$ cat src/rtl/ap_host_seq.sv
// ap_host_seq: host-side sequencer that loads A/B operand columns into the AP core,
// runs one pass and streams column C back. Define AP_HOST_TIMEOUT_EN to add a RUN-state watchdog.
module ap_host_seq #(
  parameter int WORD_SIZE      = 8,
  parameter int CELL_QUANT     = 512,
  parameter int ADDR_W         = 10,
  parameter int RD_LAT         = 2,
  parameter int TIMEOUT_CYCLES = 4096
) (
  input  logic                 CLK100MHZ,
  input  logic                 rst,
  input  logic                 start,
  input  logic [ADDR_W:0]      len,
  input  logic [2:0]           op,
  input  logic                 in_valid,
  output logic                 in_ready,
  input  logic [WORD_SIZE-1:0] in_data,
  output logic                 out_valid,
  input  logic                 out_ready,
  output logic [WORD_SIZE-1:0] out_data,
  output logic                 busy,
  output logic                 done,
  output logic                 err,
  output logic                 ap_rst,
  output logic                 ap_mode,
  output logic [2:0]           ap_cmd,
  output logic [ADDR_W-1:0]    ap_addr,
  output logic [WORD_SIZE-1:0] ap_data,
  output logic [1:0]           ap_sel_col,
  output logic                 ap_write_en,
  output logic                 ap_read_en,
  input  logic [WORD_SIZE-1:0] ap_data_out,
  input  logic                 ap_irq
);

  typedef enum logic [3:0] {
    S_IDLE, S_CLEAR, S_FETCH, S_WRITE, S_HOLD, S_RUN, S_READ, S_EMIT, S_DONE
  } state_t;

  localparam logic [1:0] COL_A = 2'd0;
  localparam logic [1:0] COL_B = 2'd1;
  localparam logic [1:0] COL_C = 2'd2;

  // One shared counter serves the CLEAR pulse, the read latency and the RUN watchdog.
  localparam int TMO_W = $clog2(TIMEOUT_CYCLES + 1);
  localparam int RD_W  = $clog2(RD_LAT + 1);
  localparam int MAX_W = (TMO_W > RD_W) ? TMO_W : RD_W;
  localparam int CNT_W = (MAX_W > 2) ? MAX_W : 2;

  localparam logic [ADDR_W:0] LEN_MAX = (ADDR_W + 1)'(CELL_QUANT);

  state_t                 r_state;
  logic [CNT_W-1:0]       r_cnt;
  logic [ADDR_W:0]        r_idx;
  logic [ADDR_W:0]        r_len;
  logic [1:0]             r_col;
  logic                   r_in_ready;
  logic                   r_out_valid;
  logic [WORD_SIZE-1:0]   r_out_data;
  logic                   r_busy;
  logic                   r_done;
  logic                   r_err;
  logic                   r_ap_rst;
  logic                   r_ap_mode;
  logic [2:0]             r_ap_cmd;
  logic [ADDR_W-1:0]      r_ap_addr;
  logic [WORD_SIZE-1:0]   r_ap_data;
  logic [1:0]             r_ap_sel_col;
  logic                   r_ap_write_en;
  logic                   r_ap_read_en;

  logic                   w_len_ok;
  logic [ADDR_W:0]        w_idx_inc;

  assign w_len_ok  = (len != '0) && (len <= LEN_MAX);
  assign w_idx_inc = r_idx + 1'b1;

  always_ff @(posedge CLK100MHZ or negedge rst) begin
    if (!rst) begin
      r_state       <= S_IDLE;
      r_cnt         <= '0;
      r_idx         <= '0;
      r_len         <= '0;
      r_col         <= COL_A;
      r_in_ready    <= 1'b0;
      r_out_valid   <= 1'b0;
      r_out_data    <= '0;
      r_busy        <= 1'b0;
      r_done        <= 1'b0;
      r_err         <= 1'b0;
      r_ap_rst      <= 1'b1;
      r_ap_mode     <= 1'b0;
      r_ap_cmd      <= '0;
      r_ap_addr     <= '0;
      r_ap_data     <= '0;
      r_ap_sel_col  <= COL_A;
      r_ap_write_en <= 1'b0;
      r_ap_read_en  <= 1'b0;
    end else begin
      r_done <= 1'b0;
      case (r_state)
        S_IDLE: begin
          r_ap_rst <= 1'b0;
          if (start) begin
            if (w_len_ok) begin
              r_len    <= len;
              r_ap_cmd <= op;
              r_err    <= 1'b0;
              r_ap_rst <= 1'b1;
              r_cnt    <= '0;
              r_busy   <= 1'b1;
              r_state  <= S_CLEAR;
            end else begin
              r_err  <= 1'b1;
              r_done <= 1'b1;
            end
          end
        end

        // ap_rst was raised on entry; it stays high for this cycle and the next.
        S_CLEAR: begin
          if (r_cnt == CNT_W'(1)) begin
            r_ap_rst   <= 1'b0;
            r_idx      <= '0;
            r_col      <= COL_A;
            r_in_ready <= 1'b1;
            r_state    <= S_FETCH;
          end else begin
            r_cnt <= r_cnt + 1'b1;
          end
        end

        S_FETCH: begin
          if (in_valid && r_in_ready) begin
            r_in_ready    <= 1'b0;
            r_ap_data     <= in_data;
            r_ap_addr     <= r_idx[ADDR_W-1:0];
            r_ap_sel_col  <= r_col;
            r_ap_write_en <= 1'b1;
            r_state       <= S_WRITE;
          end
        end

        S_WRITE: begin
          r_ap_write_en <= 1'b0;
          r_state       <= S_HOLD;
        end

        // The AP samples its write strobe a cycle late, so address/column/data stay put here.
        S_HOLD: begin
          if (r_col == COL_A) begin
            r_col      <= COL_B;
            r_in_ready <= 1'b1;
            r_state    <= S_FETCH;
          end else begin
            r_col <= COL_A;
            r_idx <= w_idx_inc;
            if (w_idx_inc == r_len) begin
              r_ap_mode <= 1'b1;
              r_cnt     <= '0;
              r_state   <= S_RUN;
            end else begin
              r_in_ready <= 1'b1;
              r_state    <= S_FETCH;
            end
          end
        end

        S_RUN: begin
          if (ap_irq) begin
            r_ap_mode    <= 1'b0;
            r_idx        <= '0;
            r_ap_addr    <= '0;
            r_ap_sel_col <= COL_C;
            r_ap_read_en <= 1'b1;
            r_cnt        <= '0;
            r_state      <= S_READ;
          end
`ifdef AP_HOST_TIMEOUT_EN
          else if (r_cnt == CNT_W'(TIMEOUT_CYCLES - 1)) begin
            r_err     <= 1'b1;
            r_ap_mode <= 1'b0;
            r_done    <= 1'b1;
            r_state   <= S_DONE;
          end else begin
            r_cnt <= r_cnt + 1'b1;
          end
`endif
        end

        // Strobe covers RD_LAT cycles; data is valid in the cycle after the strobe drops.
        S_READ: begin
          if (r_cnt == CNT_W'(RD_LAT - 1)) begin
            r_ap_read_en <= 1'b0;
          end
          if (r_cnt == CNT_W'(RD_LAT)) begin
            r_out_data  <= ap_data_out;
            r_out_valid <= 1'b1;
            r_state     <= S_EMIT;
          end else begin
            r_cnt <= r_cnt + 1'b1;
          end
        end

        S_EMIT: begin
          if (out_ready) begin
            r_out_valid <= 1'b0;
            r_idx       <= w_idx_inc;
            if (w_idx_inc == r_len) begin
              r_done  <= 1'b1;
              r_state <= S_DONE;
            end else begin
              r_ap_addr    <= w_idx_inc[ADDR_W-1:0];
              r_ap_read_en <= 1'b1;
              r_cnt        <= '0;
              r_state      <= S_READ;
            end
          end
        end

        S_DONE: begin
          r_ap_mode <= 1'b0;
          r_busy    <= 1'b0;
          r_state   <= S_IDLE;
        end

        default: begin
          r_busy  <= 1'b0;
          r_state <= S_IDLE;
        end
      endcase
    end
  end

  assign in_ready    = r_in_ready;
  assign out_valid   = r_out_valid;
  assign out_data    = r_out_data;
  assign busy        = r_busy;
  assign done        = r_done;
  assign err         = r_err;
  assign ap_rst      = r_ap_rst;
  assign ap_mode     = r_ap_mode;
  assign ap_cmd      = r_ap_cmd;
  assign ap_addr     = r_ap_addr;
  assign ap_data     = r_ap_data;
  assign ap_sel_col  = r_ap_sel_col;
  assign ap_write_en = r_ap_write_en;
  assign ap_read_en  = r_ap_read_en;

endmodule
$ cat config.mk
export PLATFORM = asap7
export DESIGN_NAME = ap_host_seq
export DESIGN_NICKNAME = d
export VERILOG_FILES = /design/src/rtl/ap_host_seq.sv
export SDC_FILE = /design/constraint.sdc
export NUM_CORES = 1
export LEC_CHECK = 0
export BUFFER_PORTS_ARGS = -buffer_cell BUFx4_ASAP7_75t_R
export CORE_ASPECT_RATIO = 1.2
export CORE_MARGIN = 1
export CORE_UTILIZATION = 45
export CORNER = BC
export CTS_BUF_LIST = BUFx16f_ASAP7_75t_R
export DETAILED_ROUTE_END_ITERATION = 8
export PLACE_DENSITY = 0.66
export SLEW_MARGIN = 25
export SYNTH_ARGS = -nofsm -noshare
export SYNTH_HDL_FRONTEND = slang
export SYNTH_SLANG_ARGS = --single-unit
$ cat constraint.sdc
# times in ps, capacitances in fF
create_clock -name CLK100MHZ -period 870 [get_ports CLK100MHZ]
set_input_delay 130.5 -clock CLK100MHZ [delete_from_list [all_inputs] [get_ports CLK100MHZ]]
set_output_delay 130.5 -clock CLK100MHZ [all_outputs]
set_load 0.5 [all_outputs]
$ cat asap7_excerpts/config.mk
# Some lines of asap7/config.mk
# The design's config.mk overrides what is set with ?=.
export DONT_USE_CELLS          = *x1p*_ASAP7* *xp*_ASAP7*
export DONT_USE_CELLS          += SDF* ICG*
export PLACE_DENSITY ?= 0.60
export MIN_ROUTING_LAYER       ?= M2
export MIN_CLK_ROUTING_LAYER   ?= M4
export MAX_ROUTING_LAYER       ?= M7
$ cat asap7_excerpts/tech.lef
# Some lines of asap7/lef/asap7_tech_1x_201209.lef
LAYER M2
  TYPE ROUTING ;
  DIRECTION HORIZONTAL ;
  WIDTH 0.018 ;
  PITCH 0.045 0.036 ;
END M2
LAYER M3
  TYPE ROUTING ;
  DIRECTION VERTICAL ;
  PITCH 0.036 ;
  WIDTH 0.018 ;
END M3
LAYER M4
  TYPE ROUTING ;
  DIRECTION HORIZONTAL ;
  PITCH 0.048 ;
  WIDTH 0.024 ;
END M4
LAYER M5
  TYPE ROUTING ;
  DIRECTION VERTICAL ;
  PITCH 0.048 ;
  WIDTH 0.024 ;
END M5
LAYER M6
  TYPE ROUTING ;
  DIRECTION HORIZONTAL ;
  PITCH 0.064 ;
  WIDTH 0.032 ;
END M6
LAYER M7
  TYPE ROUTING ;
  DIRECTION VERTICAL ;
  PITCH 0.064 ;
  WIDTH 0.032 ;
  TYPE ROUTING ;
  DIRECTION VERTICAL ;
END M7
# Some lines of asap7/lef/asap7sc7p5t_28_R_1x_220121a.lef
SITE asap7sc7p5t
  CLASS CORE ;
  SIZE 0.054 BY 0.270 ;
END asap7sc7p5t
$ cat asap7_excerpts/setRC.tcl
# Some lines of asap7/setRC.tcl
# kohm/um and fF/um, for estimates until the routed wires are extracted.
set_layer_rc -layer M2 -resistance 4.62311E-02 -capacitance 1.84542E-01
set_layer_rc -layer M3 -resistance 3.63251E-02 -capacitance 1.53955E-01
set_layer_rc -layer M4 -resistance 2.03083E-02 -capacitance 1.89434E-01
set_layer_rc -layer M5 -resistance 1.93005E-02 -capacitance 1.71593E-01
set_layer_rc -layer M6 -resistance 1.18619E-02 -capacitance 1.76146E-01
set_layer_rc -layer M7 -resistance 1.25311E-02 -capacitance 1.47030E-01
set_wire_rc -signal -resistance 3.23151E-02 -capacitance 1.73323E-01
set_wire_rc -clock -resistance 5.13971E-02 -capacitance 1.44549E-01
$ cat asap7_excerpts/cells.lib
/* An excerpt, not the whole library; the values are those that the flow read. It holds, for a
   selection of cell families, the type with the most instances after synthesis (run 1). Some cells
   of the worst setup path after layout (run 1) are included. Some of that path's arcs have their
   delay table, in full. Of an arc's conditions, only those that set its delay on the path are kept.
   Further tables are examples, with their first few index points only. All files have the units and
   conditions of the first. Everything else is left out. */
/* asap7/lib/NLDM/asap7sc7p5t_AO_RVT_FF_nldm_211120.lib.gz */
library (asap7sc7p5t_AO_RVT_FF_nldm_211120) {
  delay_model : table_lookup;
  capacitive_load_unit (1,ff);
  leakage_power_unit : "1pW";
  time_unit : "1ps";
  voltage_unit : "1V";
  input_threshold_pct_fall : 50;
  input_threshold_pct_rise : 50;
  nom_temperature : 0;
  nom_voltage : 0.77;
  output_threshold_pct_fall : 50;
  output_threshold_pct_rise : 50;
  slew_lower_threshold_pct_fall : 10;
  slew_lower_threshold_pct_rise : 10;
  slew_upper_threshold_pct_fall : 90;
  slew_upper_threshold_pct_rise : 90;
  operating_conditions (PVT_0P77V_0C) {
    process : 1;
    temperature : 0;
    voltage : 0.77;
  }
  power_lut_template (power_template_7x7_x1) {
    variable_1 : input_transition_time;
    variable_2 : total_output_net_capacitance;
  }
  cell (AO21x1_ASAP7_75t_R) {
    area : 0.08748;
    leakage_power () {
      value : 82.0151;
    }
    pin (Y) {
      direction : output;
      function : "(A1 * A2) + (B)";
      max_capacitance : 46.08;
      internal_power () {
        related_pin : "B";
        when : "(!A1 * !A2)";
        rise_power (power_template_7x7_x1) {
          index_1 ("5, 10, 20");
          index_2 ("0.72, 1.44, 2.88");
          values ( \
            "0.124563, 0.130423, 0.135505", \
            "0.118582, 0.123404, 0.128664", \
            "0.11508, 0.119451, 0.125006" \
          );
        }
      }
    }
    pin (A1) {
      direction : input;
      capacitance : 0.620008;
    }
    pin (A2) {
      direction : input;
      capacitance : 0.634173;
    }
    pin (B) {
      direction : input;
      capacitance : 0.634463;
    }
  }
}
/* asap7/lib/NLDM/asap7sc7p5t_INVBUF_RVT_FF_nldm_220122.lib.gz */
library (asap7sc7p5t_INVBUF_RVT_FF_nldm_211120) {
  cell (INVx1_ASAP7_75t_R) {
    area : 0.04374;
    leakage_power () {
      value : 32.6162;
    }
    pin (Y) {
      direction : output;
      function : "!A";
      max_capacitance : 46.08;
    }
    pin (A) {
      direction : input;
      capacitance : 0.683716;
    }
  }
}
/* asap7/lib/NLDM/asap7sc7p5t_OA_RVT_FF_nldm_211120.lib.gz */
library (asap7sc7p5t_OA_RVT_FF_nldm_211120) {
  lu_table_template (delay_template_7x7_x1) {
    variable_1 : input_net_transition;
    variable_2 : total_output_net_capacitance;
  }
  cell (OA211x2_ASAP7_75t_R) {
    area : 0.11664;
    pin (Y) {
      direction : output;
      function : "(A1 * B * C) + (A2 * B * C)";
      max_capacitance : 92.16;
      timing () {
        related_pin : "C";
        timing_sense : positive_unate;
        timing_type : combinational;
        when : "(A1 * A2 * B)";
        cell_fall (delay_template_7x7_x1) {
          index_1 ("5, 10, 20, 40, 80, 160, 320");
          index_2 ("1.44, 2.88, 5.76, 11.52, 23.04, 46.08, 92.16");
          values ( \
            "27.1437, 30.0481, 34.6625, 42.3958, 56.3538, 83.3534, 137.074", \
            "28.6706, 31.5883, 36.2155, 43.9349, 57.895, 84.929, 138.605", \
            "31.9513, 34.8739, 39.486, 47.2416, 61.2327, 88.2592, 141.959", \
            "39.046, 41.9706, 46.5695, 54.2892, 68.2576, 95.2904, 148.977", \
            "51.105, 54.2167, 59.0118, 66.8086, 80.8461, 107.709, 161.442", \
            "68.6112, 72.0345, 77.2663, 85.5249, 99.8177, 126.838, 180.398", \
            "94.7547, 98.6063, 104.514, 113.382, 128.08, 155.176, 208.584" \
          );
        }
      }
    }
    pin (A1) {
      direction : input;
      capacitance : 0.541166;
    }
    pin (A2) {
      direction : input;
      capacitance : 0.570419;
    }
    pin (B) {
      direction : input;
      capacitance : 0.437017;
    }
    pin (C) {
      direction : input;
      capacitance : 0.447261;
    }
  }
}
/* asap7/lib/NLDM/asap7sc7p5t_SIMPLE_RVT_FF_nldm_211120.lib.gz */
library (asap7sc7p5t_SIMPLE_RVT_FF_nldm_250407) {
  lu_table_template (delay_template_7x7) {
    variable_1 : input_net_transition;
    variable_2 : total_output_net_capacitance;
  }
  cell (OR5x1_ASAP7_75t_R) {
    area : 0.11664;
    pin (Y) {
      direction : output;
      function : "(A) + (B) + (C) + (D) + (E)";
      max_capacitance : 46.08;
      timing () {
        related_pin : "B";
        timing_sense : positive_unate;
        timing_type : combinational;
        cell_fall (delay_template_7x7) {
          index_1 ("5, 10, 20, 40, 80, 160, 320");
          index_2 ("0.72, 1.44, 2.88, 5.76, 11.52, 23.04, 46.08");
          values ( \
            "27.619, 30.7983, 35.9428, 44.4365, 59.1657, 86.4458, 139.865", \
            "28.5754, 31.7457, 36.8997, 45.3924, 60.125, 87.4072, 140.828", \
            "30.6456, 33.8186, 38.9584, 47.469, 62.2066, 89.4968, 142.914", \
            "34.6986, 37.9151, 43.0967, 51.6327, 66.4131, 93.7311, 147.138", \
            "40.9411, 44.2135, 49.5397, 58.2588, 73.3213, 100.796, 154.209", \
            "51.028, 54.4637, 59.9284, 68.7626, 83.8118, 111.597, 165.28", \
            "67.393, 71.1619, 77.0051, 86.16, 101.471, 129.184, 182.915" \
          );
        }
      }
    }
    pin (A) {
      direction : input;
      capacitance : 0.56734;
    }
    pin (B) {
      direction : input;
      capacitance : 0.522478;
    }
    pin (C) {
      direction : input;
      capacitance : 0.520474;
    }
    pin (D) {
      direction : input;
      capacitance : 0.52088;
    }
    pin (E) {
      direction : input;
      capacitance : 0.561649;
    }
  }
  cell (XNOR2x1_ASAP7_75t_R) {
    area : 0.17496;
    pin (Y) {
      direction : output;
      function : "(A * B) + (!A * !B)";
      max_capacitance : 46.08;
      timing () {
        related_pin : "A";
        timing_sense : positive_unate;
        timing_type : combinational;
        when : "B";
        cell_fall (delay_template_7x7) {
          index_1 ("5, 10, 20, 40, 80, 160, 320");
          index_2 ("0.72, 1.44, 2.88, 5.76, 11.52, 23.04, 46.08");
          values ( \
            "13.1358, 14.6932, 17.6057, 23.2657, 34.5973, 57.3855, 103.153", \
            "14.6472, 16.2286, 19.1849, 24.8991, 36.2777, 59.0627, 104.8", \
            "17.2066, 18.868, 21.9076, 27.699, 39.0877, 61.912, 107.66", \
            "21.1143, 22.8167, 25.9073, 31.7179, 43.1767, 66.0301, 111.758", \
            "26.4482, 28.2472, 31.4364, 37.3874, 48.8697, 71.6387, 117.391", \
            "33.6623, 35.6837, 39.1145, 45.1784, 56.6723, 79.5041, 125.073", \
            "43.6505, 45.9236, 49.7268, 56.0381, 67.6362, 90.4178, 136.161" \
          );
        }
      }
    }
    pin (A) {
      direction : input;
      capacitance : 1.68122;
    }
    pin (B) {
      direction : input;
      capacitance : 1.69924;
    }
  }
}
/* asap7/lib/NLDM/asap7sc7p5t_SEQ_RVT_FF_nldm_220123.lib */
library (asap7sc7p5t_SEQ_RVT_FF_nldm_220123) {
  power_lut_template (passive_power_template_7x1) {
    variable_1 : input_transition_time;
  }
  cell (DFFASRHQNx1_ASAP7_75t_R) {
    area : 0.37908;
    leakage_power () {
      value : 190.671;
    }
    pin (QN) {
      direction : output;
      function : "IQN";
      max_capacitance : 46.08;
    }
    pin (CLK) {
      direction : input;
      capacitance : 0.503152;
      internal_power () {
        when : "(!D * !RESETN * !SETN * !QN)";
        rise_power (passive_power_template_7x1) {
          index_1 ("5, 10");
          values ( \
            "0.3345, 0.32966" \
          );
        }
      }
    }
    pin (D) {
      direction : input;
      capacitance : 0.623429;
    }
    pin (RESETN) {
      direction : input;
      capacitance : 0.802909;
    }
    pin (SETN) {
      direction : input;
      capacitance : 1.16446;
    }
    ff (IQN,IQNN) {
      clear : "!SETN";
      clocked_on : "CLK";
      next_state : "!D";
      preset : "!RESETN";
    }
  }
}
* After elaboration in Yosys (flattened, before gate mapping) *
Cells that the tools add are included.

word-level totals
  word-level logic and storage cells = 148
  input port bits = 36
  output and inout bits = 40
  register bits = 81

cells by class
  eq/ne operators = 25
  order comparisons = 1
  multiplexer cells = 66
  reduce and logical (&&, ||, !) cells = 34
  bitwise logic cells = 1
  add/subtract/negate cells = 2

operators by type and width
  operator               number
  $mux 13                9
  $pmux 13 s6            1
  $mux 11                4
  $pmux 11 s4            1
  $mux 10                4
  $mux 4                 8
  $pmux 4 s8             1
  $pmux 10 s3            1
  $ne 2x2->1 const B     13
  $mux 1                 22
  $eq 4x3->1 const B     4
  $reduce_and 5->1       3
  $add 13x1->13 const B  1
  $eq 13x1->1 const B    1
  $eq 13x2->1 const B    1
  $reduce_and 2->1       6
  $reduce_and 3->1       4
  $reduce_bool 3->1      4
  $add 11x1->11 const B  1
  $eq 11x11->1           1
  $le 11x10->1 const B   1
  $reduce_bool 11->1     1
  $pmux 1 s2             5
  $reduce_and 10->1      1
  18 further kinds       31

* Logic depth before layout (Yosys ltp) *
Gate-level depths: netlist (run 1).

  word-level depth = 5
  mapped depth = 10
  mapped depth without buffers = 7

* Least setup slack after synthesis (run 1) *
Ideal clock, no wire load.

  kind = register -> register
  start point = register r_idx[4]
  end point = register r_cnt[10]
  required time = 854.8 ps
  library setup time = 15.2 ps
  period minus slack after synthesis = 301.6 ps
  arrival time = 286.3 ps
  cell stages (with the launch flop) = 10
  slack = 568.4 ps
  buffers on the path = 2
  path through = DFFASRHQNx1 > OR5x1 > BUFx3 > OR5x1 > XNOR2x1 > OR3x1 > OR5x1 > BUFx6f > OA211x2 > NAND3x2

between the ends
  cells in the longest elaborated chain, start to end = 4
  elaborated cells on any way between the ends = 5
  classes of those cells = add/sub: 1; eq/ne: 3; reduce/logical: 1

RTL lines
  what                                    RTL line  source
  from (decl)                             54        logic [ADDR_W:0] r_idx;
  from (signal assigned)                  157       r_idx <= w_idx_inc;
  from (signal assigned)                  208       r_idx <= w_idx_inc;
  $add 11x1->11 (*)                       76        assign w_idx_inc = r_idx + 1'b1;
  $eq 11x11->1 (*)                        158, 209
  $ne 2x2->1 (no source line)             n/a
  $reduce_and 10->1 (no source line) (*)  n/a
  to (signal assigned)                    129       r_cnt <= r_cnt + 1'b1;
  to (signal assigned)                    201       r_cnt <= r_cnt + 1'b1;
  to (decl)                               53        logic [CNT_W-1:0] r_cnt;

Every way passes the cells marked *; elsewhere a longest branch is shown, timed or not.
A chain may end at the register's enable or synchronous reset.

* Worst setup path after layout (run 1) *
  start point = register r_idx[1]
  end point = register r_cnt[12]

Same word-level chain as after synthesis.

* The excerpt's cells in the synthesized netlist (run 1) *
instances and area
  cell              number  area (µm²)
  DFFASRHQNx1       80      30.326
  INVx1             75      3.280
  AO21x1            57      4.986
  OA211x2           12      1.400
  OR5x1             6       0.700
  XNOR2x1           1       0.175
  other types (31)  328     33.607
  total             559     74.475

* Slew, load and delay along the final worst setup path (run 1) *
With extracted wires. A load is pins plus wire; the timer also models wire resistance, so a delay can differ from the table's value at that load.

launch
  kind = register -> register
  launch clock arrival = 36.6 ps

arcs
  cell         arc      transitions  wire delay to the input (ps)  input transition (ps)  load (fF)  cell delay (ps)  output arrival (ps)
  DFFASRHQNx1  CLK->QN  rise->fall   0.0                           9.0                    8.16       63.6             100.1
  OR5x1        B->Y     fall->fall   1.2                           54.7                   6.85       56.5             157.7
  OR5x1        E->Y     fall->fall   1.1                           44.2                   3.56       46.8             205.6
  XNOR2x1      A->Y     fall->fall   0.2                           27.4                   3.01       23.6             229.4
  OR3x1        A->Y     fall->fall   0.2                           19.8                   0.63       21.7             251.2
  OR5x1        C->Y     fall->fall   0.0                           8.0                    19.14      78.1             329.4
  OA211x2      C->Y     fall->fall   3.3                           108.5                  5.14       64.3             397.0
  OAI21x1      A2->Y    fall->rise   0.2                           23.5                   0.99       11.9             409.1

at the end point
  arrival time = 409.2 ps
  required time = 891.1 ps
  slack = 482.0 ps

==> impl_metrics.ini, run 1 <==
[status]
status = complete, no violations

[placed_design]
portBuffers = 75
dp.cells = 777
dpl.hpwl_um = 1160
place_congestion = 0.535

[critical_path]
worstSetupEndpointType = register
cp_slowest_cell = OR5x1
critPathKind = reg2reg
cp.arrival_ps = 409
cp_cell_sequence = OR5x1 -> OR5x1 -> XNOR2x1 -> OR3x1 -> OR5x1 -> OA211x2 -> OAI21x1
cp_max_fo = 22
cp_slowest_stage_delay_ps = 78
start_kind = register
crit_top_cell = OR5x1
cp.required_ps = 891

[cts]
cts_tree = built
cts_setup_buffers = 0
clk_latency_ps = 38
numCtsBuffers = 9
cts_hold_buf = 0
cts_resized = 0
clkTransAtPathRegs_ps = 10
cts.sinks = 80
clock-root-buffer = BUFx16f
h-tree-depth = 3
clockBufferDepth = 2

[timing]
fin_crit_ps = 388
slew_headroom_pct = 50.0
worstMarginPinSlew_ps = 160
setup_viol = 0
skew_ps = 3.62
timing.setup.tns_ps = 0
hold_violations = 0
finalCritPeriodShare_pct = 44.6
rsz0062_at_grt = false
slew_viol_final = 0
fmax_mhz = 2580

[power]
vdd_drop_max_uv = 2420
leakagePower_nw = 47.1
powerDensity_nw_per_um2 = 9660

[cells_and_area]
drive_gt1_share_pct = 28.5
area_growth_pct = 19.5
fillers = 879
layout.cells.non_filler = 793
diodes = 0
fin_nets = 722
layout_common_cells = DFFASRHQNx1 (80), TIEHIx1 (80), INVx1 (76)

[drt]
wirelength_um = 1560
drc = 0
first_pass_iters = 4
m4_length_um = 118
drtIter0Drc = 155
vias = 5560
wl_per_cell_um = 1.97
via_per_inst = 7.01
route.m3.wl_um = 792
m2Wirelength_um = 614
ant_nets = 0

[synthesis]
async_reset_ff_share_pct = 100
synth-simple-area-share_pct = 25.5
seq_area_frac_synth_pct = 40.7
yosys_warnings = 1
ys_ff_latch = 80
syn_inst = 559
synth_comb_area_leader = simple AND/OR/NAND/NOR gates
synth_area_leader_cell = DFFASRHQNx1
synthTopCellsByArea = DFFASRHQNx1 (41%), AO21x1 (6.7%), INVx1 (4.4%)
synth_compound_area_share_pct = 21.6
synthXorXnorAreaFrac_pct = 3.68
synthAdderAreaFrac_pct = 0
synth_flop_cell = DFFASRHQNx1
synth_cell_types = 37
syn_area_sq_um = 74.5
syn_area_per_cell_sq_um = 0.133
yosysTopAreaCellShare_pct = 40.7

[global_route]
use_m4_pct = 1.88
busiest_layer = M2
grt_pass1_vias = 4988
grt_max_degree = 81
grt-ovfl-total = 0
m2_usage_pct = 20.4
grt_pass1_wl_um = 2510
grt.total_usage_pct = 8.61
grtUsagem3_pct = 17.5

[floorplan]
io_pins = 76
rows = 51
coreArea_sq_um = 161
design.die.area_sq_um = 221
die_w_um = 13.7
fp.dieH_um = 16.1
initial_core_util_pct = 46.4

[job]
maxCapViolations = 0

[hold_path]
hp-class = reg2reg
==> worst paths after layout <==
path	from	to	slack [ps]	cells after the start
max	r_idx[1]$_DFFE_PN0P_	r_cnt[12]$_DFFE_PN0P_	482	7
max in group asynchronous	rst	ap_rst$_DFFE_PN1P_	683	1
min reg2reg	ap_read_en$_DFFE_PN0P_	ap_read_en$_DFFE_PN0P_	39	1
min in group asynchronous	rst	r_cnt[11]$_DFFE_PN0P_	119	1
max reg2reg	r_idx[1]$_DFFE_PN0P_	r_cnt[12]$_DFFE_PN0P_	482	7
min	ap_read_en$_DFFE_PN0P_	ap_read_en$_DFFE_PN0P_	39	1
==> cells in the mapped netlist, types with 2 or more instances <==
| library cell | number |
|---|---|
| XNOR2x2 | 8 |
| AO21x1 | 57 |
| AO22x1 | 2 |
| OAI21x1 | 11 |
| BUFx3 | 3 |
| NAND3x1 | 3 |
| AND5x1 | 4 |
| AND3x1 | 21 |
| OR3x1 | 31 |
| OA31x2 | 3 |
| INVx1 | 75 |
| OA211x2 | 12 |
| OAI22x1 | 2 |
| NOR3x1 | 3 |
| XOR2x2 | 8 |
| OR2x2 | 11 |
| AOI21x1 | 18 |
| NOR2x1 | 18 |
| AOI22x1 | 2 |
| OR5x1 | 6 |
| NAND2x1 | 36 |
| BUFx2 | 33 |
| AND4x1 | 19 |
| OA22x2 | 6 |
| BUFx6f | 2 |
| AO32x1 | 3 |
| OA21x2 | 26 |
| DFFASRHQNx1 | 80 |
| OR4x1 | 20 |
| AND2x2 | 26 |
| OA33x2 | 4 |
==> registers in the layout (all words and copies together) (netlist names), 2 cells and up <==
register and cells:
r_state 4, ap_data 8, out_data 8, r_idx 11
ap_sel_col 2, r_len 11, ap_cmd 3, ap_addr 10
r_cnt 13
==> stage by stage <==
| stage | hold slack (ps) | power [mW] | worst slack (ps) | area [sq um] | util [%] |
|---|---|---|---|---|---|
| 2_1_floorplan | 36.9 | 0.618 | 568 | 77.9 | - |
| 3_3_place_gp | 38.4 | 0.699 | 494 | 85.6 | 53.3 |
| 3_5_place_dp | 38.8 | 0.703 | 490 | 85.6 | 53.3 |
| 4_1_cts | 39.0 | 0.862 | 487 | 89.0 | 55.4 |
| 5_1_grt | 39.4 | 0.890 | 474 | 89.0 | 55.4 |
| 6_report | 38.5 | 0.860 | 482 | 89.0 | 55.4 |
==> worst max-delay path: cells and delay by family, from the launching register on <==
family	cells	cell delay, ps
xor gates and xnor gates	1	24
and+or+nand+nor	4	203
AOI/OAI and AO/OA	2	76
DFF	1	64
==> where the power goes <==
| group | switching [mW] | internal [mW] | leakage, nW |
|---|---|---|---|
| Clock | 0.0611 | 0.0972 | 3.25 |
| Combinational | 0.209 | 0.229 | 34.9 |
| Sequential | 0.0611 | 0.203 | 8.91 |
==> cell type report <==
class	instances	area (sq um)	share of cell area, %
Sequential cell	80	30.3	34.1
Tap cell	102	2.97	3.34
Timing Repair Buffer	75	7.65	8.60
Multi-Input combinational cell	365	37.9	42.6
Clock buffer	9	2.89	3.24
Tie cell	80	3.50	3.93
Inverter	75	3.28	3.69
Clock inverter	7	0.481	0.541
==> routing by layer <==
metal | vias up | share of wire [%]
M4 | 35 | 7.6
M6 | 0 | 0
M3 | 292 | 51
M5 | 0 | 2.3
M1 | 2102 | -
M7 | - | 0
M2 | 3131 | 39
==> logic make-up after synthesis <==
group	Yosys count
and+or+nand+nor	200
buffers and inverters	113
AOI/OAI and AO/OA	148
xor gates and xnor gates	17
other	1
DFF	80
Power figures use the tool's default switching activity.
==> run 2: changes to the inputs <==
==> constraint.sdc (replaced) <==
# times in ps, capacitances in fF
create_clock -name CLK100MHZ -period 400 [get_ports CLK100MHZ]
set_input_delay 60 -clock CLK100MHZ [delete_from_list [all_inputs] [get_ports CLK100MHZ]]
set_output_delay 60 -clock CLK100MHZ [all_outputs]
set_load 0.5 [all_outputs]
==> run 2 against run 1 <==
  * Worst hold slack got worse by 1.3 ps
  * Count of clock-buffer cells in the layout did not move
  * Cell count rose by 0.88%
==> impl_metrics.ini, run 2 (synthesis gave the netlist of run 1 again) <==
[timing]
slew_headroom_pct = 39.3
timing.setup.tns_ps = 0
slew_viol_final = 0
fin_crit_ps = 353
skew_ps = 3.61
hold_violations = 0
setup_viol = 0
rsz0062_at_grt = false
fmax_mhz = 2830
worstMarginPinSlew_ps = 194
finalCritPeriodShare_pct = 88.3

[hold_path]
hp-class = in2async

[floorplan]
fp.dieH_um = 16.1
rows = 51
coreArea_sq_um = 161
io_pins = 76
die_w_um = 13.7
initial_core_util_pct = 46.4
design.die.area_sq_um = 221

[global_route]
grt.total_usage_pct = 8.84
grt_pass1_wl_um = 2570
grt-ovfl-total = 0
grt_max_degree = 81
grt_pass1_vias = 5110

[cells_and_area]
layout.cells.non_filler = 800
reg_top3 = r_cnt (13), r_idx (11), r_len (11)
diodes = 0
area_growth_pct = 20.4
drive_gt1_share_pct = 29.4
largest_reg_flops = 13
regMostFlops = r_cnt
final_area_sq_um = 89.7
final_util_pct = 55.8
layout_common_cells = DFFASRHQNx1 (80), TIEHIx1 (80), INVx1 (75), BUFx4 (75), AO21x1 (57)
fin_nets = 729

[placed_design]
portBuffers = 75
dpl.hpwl_um = 1170
postPlaceCellArea_sq_um = 86.2
place_congestion = 0.544
dp.cells = 784

[critical_path]
cp_max_fo = 12
worstSetupEndpointType = register
cp.arrival_ps = 375
crit_family = simple AND/OR/NAND/NOR gates
worstPathBufferInverterCount = 0
cp_cell_sequence = OR5x1 -> OR5x1 -> XNOR2x1 -> OR3x1 -> OR5x1 -> OA211x2 -> OAI21x1
cp.required_ps = 422
critPathKind = reg2reg
cp_slowest_stage_delay_ps = 60
cp_slowest_cell = OR5x1
start_kind = register
crit_top_cell = OR5x1

[cts]
h-tree-depth = 3
clk_latency_ps = 38
clkTransAtPathRegs_ps = 10
clock-root-buffer = BUFx16f
cts_tree = built
cts.sinks = 80
cts_setup_buffers = 0
numCtsBuffers = 9
cts_hold_buf = 0
clockBufferDepth = 2
cts_resized = 0

[status]
status = complete, no violations

[drt]
drc = 0
vias = 5555
via_per_inst = 6.94
wirelength_um = 1580
drtIter0Drc = 148
wl_per_cell_um = 1.97
first_pass_iters = 4
ant_nets = 0

[job]
maxCapViolations = 0

[power]
vdd_drop_max_uv = 4700
leakagePower_nw = 48.0
powerDensity_nw_per_um2 = 21100
-- run 2: cell types whose count changed in the layout (fill, tap and decap cells not counted), sizes merged --
cell	delta
BUF	+7
-- run 2: path summary, 6_finish.rpt --
kind | from | endpoint | slack, ps | cells after the start
max | r_idx[2]$_DFFE_PN0P_ | r_cnt[2]$_DFFE_PN0P_ | 47 | 7
max reg2reg | r_idx[2]$_DFFE_PN0P_ | r_cnt[2]$_DFFE_PN0P_ | 47 | 7
max in group asynchronous | rst | ap_rst$_DFFE_PN1P_ | 268 | 1
min in group CLK100MHZ | ap_addr[2]$_DFFE_PN0P_ | ap_addr[2]$_DFFE_PN0P_ | 40 | 1
min | rst | r_cnt[3]$_DFFE_PN0P_ | 37 | 1
min reg2reg | ap_addr[2]$_DFFE_PN0P_ | ap_addr[2]$_DFFE_PN0P_ | 40 | 1
-- run 2: metrics by stage --
| step | total power [mW] | hold slack, ps | setup slack, ps |
|---|---|---|---|
| after floorplan | 1.35 | 34.2 | 98.4 |
| after global placement | 1.53 | 39.6 | 59.7 |
| after detailed placement | 1.54 | 40.1 | 52.9 |
| after CTS | 1.89 | 38.7 | 51.0 |
| after global routing | 1.95 | 35.3 | 39.6 |
| final | 1.89 | 37.3 | 46.8 |
-- run 2: cell type report --
| type | count | area (sq um) |
|---|---|---|
| Multi-Input combinational cell | 365 | 37.9 |
| Clock inverter | 7 | 0.569 |
| Tie cell | 80 | 3.50 |
| Tap cell | 102 | 2.97 |
| Clock buffer | 9 | 2.89 |
| Timing Repair Buffer | 82 | 8.27 |
| Inverter | 75 | 3.28 |
| Sequential cell | 80 | 30.3 |
| Fill cell | 910 | 70.9 |
-- run 2: worst reg2reg max path: stages (launching register included) --
cell and delay, ps:
DFFASRHQNx1 57, OR5x1 56, OR5x1 48, XNOR2x1 23, OR3x1 22, OR5x1 60
OA211x2 59, OAI21x1 11
-- run 2: routing by layer --
layer	up-vias	routed length [um]	track usage, %
M4	38	112	1.95
M7	-	0	0
M6	0	0	0
M2	3106	610	20.3
M1	2116	-	-
M5	0	35	2.43
M3	295	816	18.3
-- run 2: report_power, final --
group          internal, mW  switching, mW  total [mW]
Combinational         0.508          0.468       0.976
Sequential            0.441          0.119       0.560
Clock                 0.214          0.138       0.352
==> run 3: changes to the inputs <==
--- a/config.mk
+++ b/config.mk
@@ -13,6 +13,7 @@
 export CTS_BUF_LIST = BUFx16f_ASAP7_75t_R
 export DETAILED_ROUTE_END_ITERATION = 8
 export PLACE_DENSITY = 0.66
+export SETUP_SLACK_MARGIN = 50.0
 export SLEW_MARGIN = 25
 export SYNTH_ARGS = -nofsm -noshare
 export SYNTH_HDL_FRONTEND = slang
==> run 3 against run 2 <==
  * Cell count did not move
  * Non-clock buffer count did not move
  * Critical path depth did not move
  * Fmax rose by 4.1%
  * Total power barely moved
  * Sequential share of layout area barely moved
  * Die area did not move
  * Clock skew did not move
  * Count of clock-buffer cells in the layout did not move
  * Worst setup slack improved by 14 ps
  * Highest routed layer unchanged
==> impl_metrics.ini, run 3 (synthesis gave the netlist of run 1 again) <==
[critical_path]
crit_top_cell = OR5x1
cp_cell_sequence = OR5x1 -> OR5x1 -> XNOR2x1 -> OR3x1 -> OR5x2 -> OA211x2 -> OAI21x1
cp_slowest_stage_delay_ps = 57
cp_max_fo = 12
worstPathBufferInverterCount = 0
critPathKind = reg2reg
cp_slowest_cell = DFFASRHQNx1
crit_family = simple AND/OR/NAND/NOR gates
start_kind = register
cp.required_ps = 422
reg2reg_slack_ps = 61
cp.arrival_ps = 361
worstSetupEndpointType = register

[cts]
numCtsBuffers = 9
clkTransAtPathRegs_ps = 10
clock-root-buffer = BUFx16f
cts_tree = built
clockBufferDepth = 2
h-tree-depth = 3
cts.sinks = 80
clk_latency_ps = 38

[global_route]
grt_pass1_vias = 5110
grt-ovfl-total = 0
grt_max_degree = 81
grt.total_usage_pct = 8.84
grt_pass1_wl_um = 2570

[placed_design]
postPlaceCellArea_sq_um = 86.2
dpl.hpwl_um = 1170
place_ws_ps = 52.9
portBuffers = 75
place_congestion = 0.544
dp.cells = 784

[timing]
setup_slack_ps = 60.6
finalCritPeriodShare_pct = 84.8
skew_ps = 3.61
worstMarginPinSlew_ps = 194
timing.setup.tns_ps = 0
fmax_mhz = 2950
slew_headroom_pct = 39.3
hold_slack_ps = 37.3
fin_crit_ps = 339
hold_violations = 0
slew_viol_final = 0
setup_viol = 0
rsz0062_at_grt = false

[drt]
via_per_inst = 6.94
wirelength_um = 1580
drc = 0
drtIter0Drc = 148
wl_per_cell_um = 1.97
ant_nets = 0
first_pass_iters = 4
vias = 5555

[job]
maxCapViolations = 0

[floorplan]
coreArea_sq_um = 161
fp.dieH_um = 16.1
io_pins = 76
design.die.area_sq_um = 221
die_w_um = 13.7
initial_core_util_pct = 46.4
rows = 51

[cells_and_area]
drive_gt1_share_pct = 29.5
fillers = 911
reg_top3 = r_cnt (13), r_idx (11), r_len (11)
final_area_sq_um = 89.7
area_growth_pct = 20.4
layout.cells.non_filler = 800
regMostFlops = r_cnt
final_util_pct = 55.8
diodes = 0
fin_nets = 729
largest_reg_flops = 13
layout_common_cells = DFFASRHQNx1 (80), TIEHIx1 (80), INVx1 (75), BUFx4 (75), AO21x1 (57)

[status]
status = complete, no violations

[power]
p_total_mw = 1.89
powerDensity_nw_per_um2 = 21100
leakagePower_nw = 48.0
vdd_drop_max_uv = 4700

[hold_path]
hp-class = in2async
==> run 3: metal layers <==
layer / wire length [um] / up-vias / GRT usage (%)
M1: - / 2116 / -
M2: 610 / 3106 / 20.3
M3: 816 / 295 / 18.3
M4: 112 / 38 / 1.95
M5: 35 / 0 / 2.43
M6: 0 / 0 / 0
M7: 0 / - / 0
==> run 3: final timing paths <==
kind / from / end / cells after the start
max reg2reg: r_idx[2]$_DFFE_PN0P_ / r_cnt[2]$_DFFE_PN0P_ / 7
min: rst / r_cnt[3]$_DFFE_PN0P_ / 1
max in group asynchronous: rst / ap_rst$_DFFE_PN1P_ / 1
max: r_idx[2]$_DFFE_PN0P_ / r_cnt[2]$_DFFE_PN0P_ / 7
min reg2reg: ap_addr[2]$_DFFE_PN0P_ / ap_addr[2]$_DFFE_PN0P_ / 1
min in group CLK100MHZ: ap_addr[2]$_DFFE_PN0P_ / ap_addr[2]$_DFFE_PN0P_ / 1
==> run 3: final cells by class <==
type / instances / area [sq um] / area share (%)
clock buffer: 9 / 2.89 / 3.22
clock inverter: 7 / 0.569 / 0.634
sequential: 80 / 30.3 / 33.8
tie: 80 / 3.50 / 3.90
inverter: 75 / 3.28 / 3.66
multi-input combinational: 365 / 37.9 / 42.2
timing repair buffer: 82 / 8.27 / 9.22
tap: 102 / 2.97 / 3.32
==> run 3: repair_timing <==
action | CTS | global route
setup buffers | 0 | 0
hold buffers | 0 | 0
resized for setup | 0 | 1
endpoints found under the setup margin | 0 | 17
==> run 3: report_power, final <==
part           internal, mW  switching, mW  total, mW
logic                 0.508          0.468      0.976
clock network         0.214          0.138      0.352
registers             0.441          0.119      0.560
total                  1.16          0.725       1.89
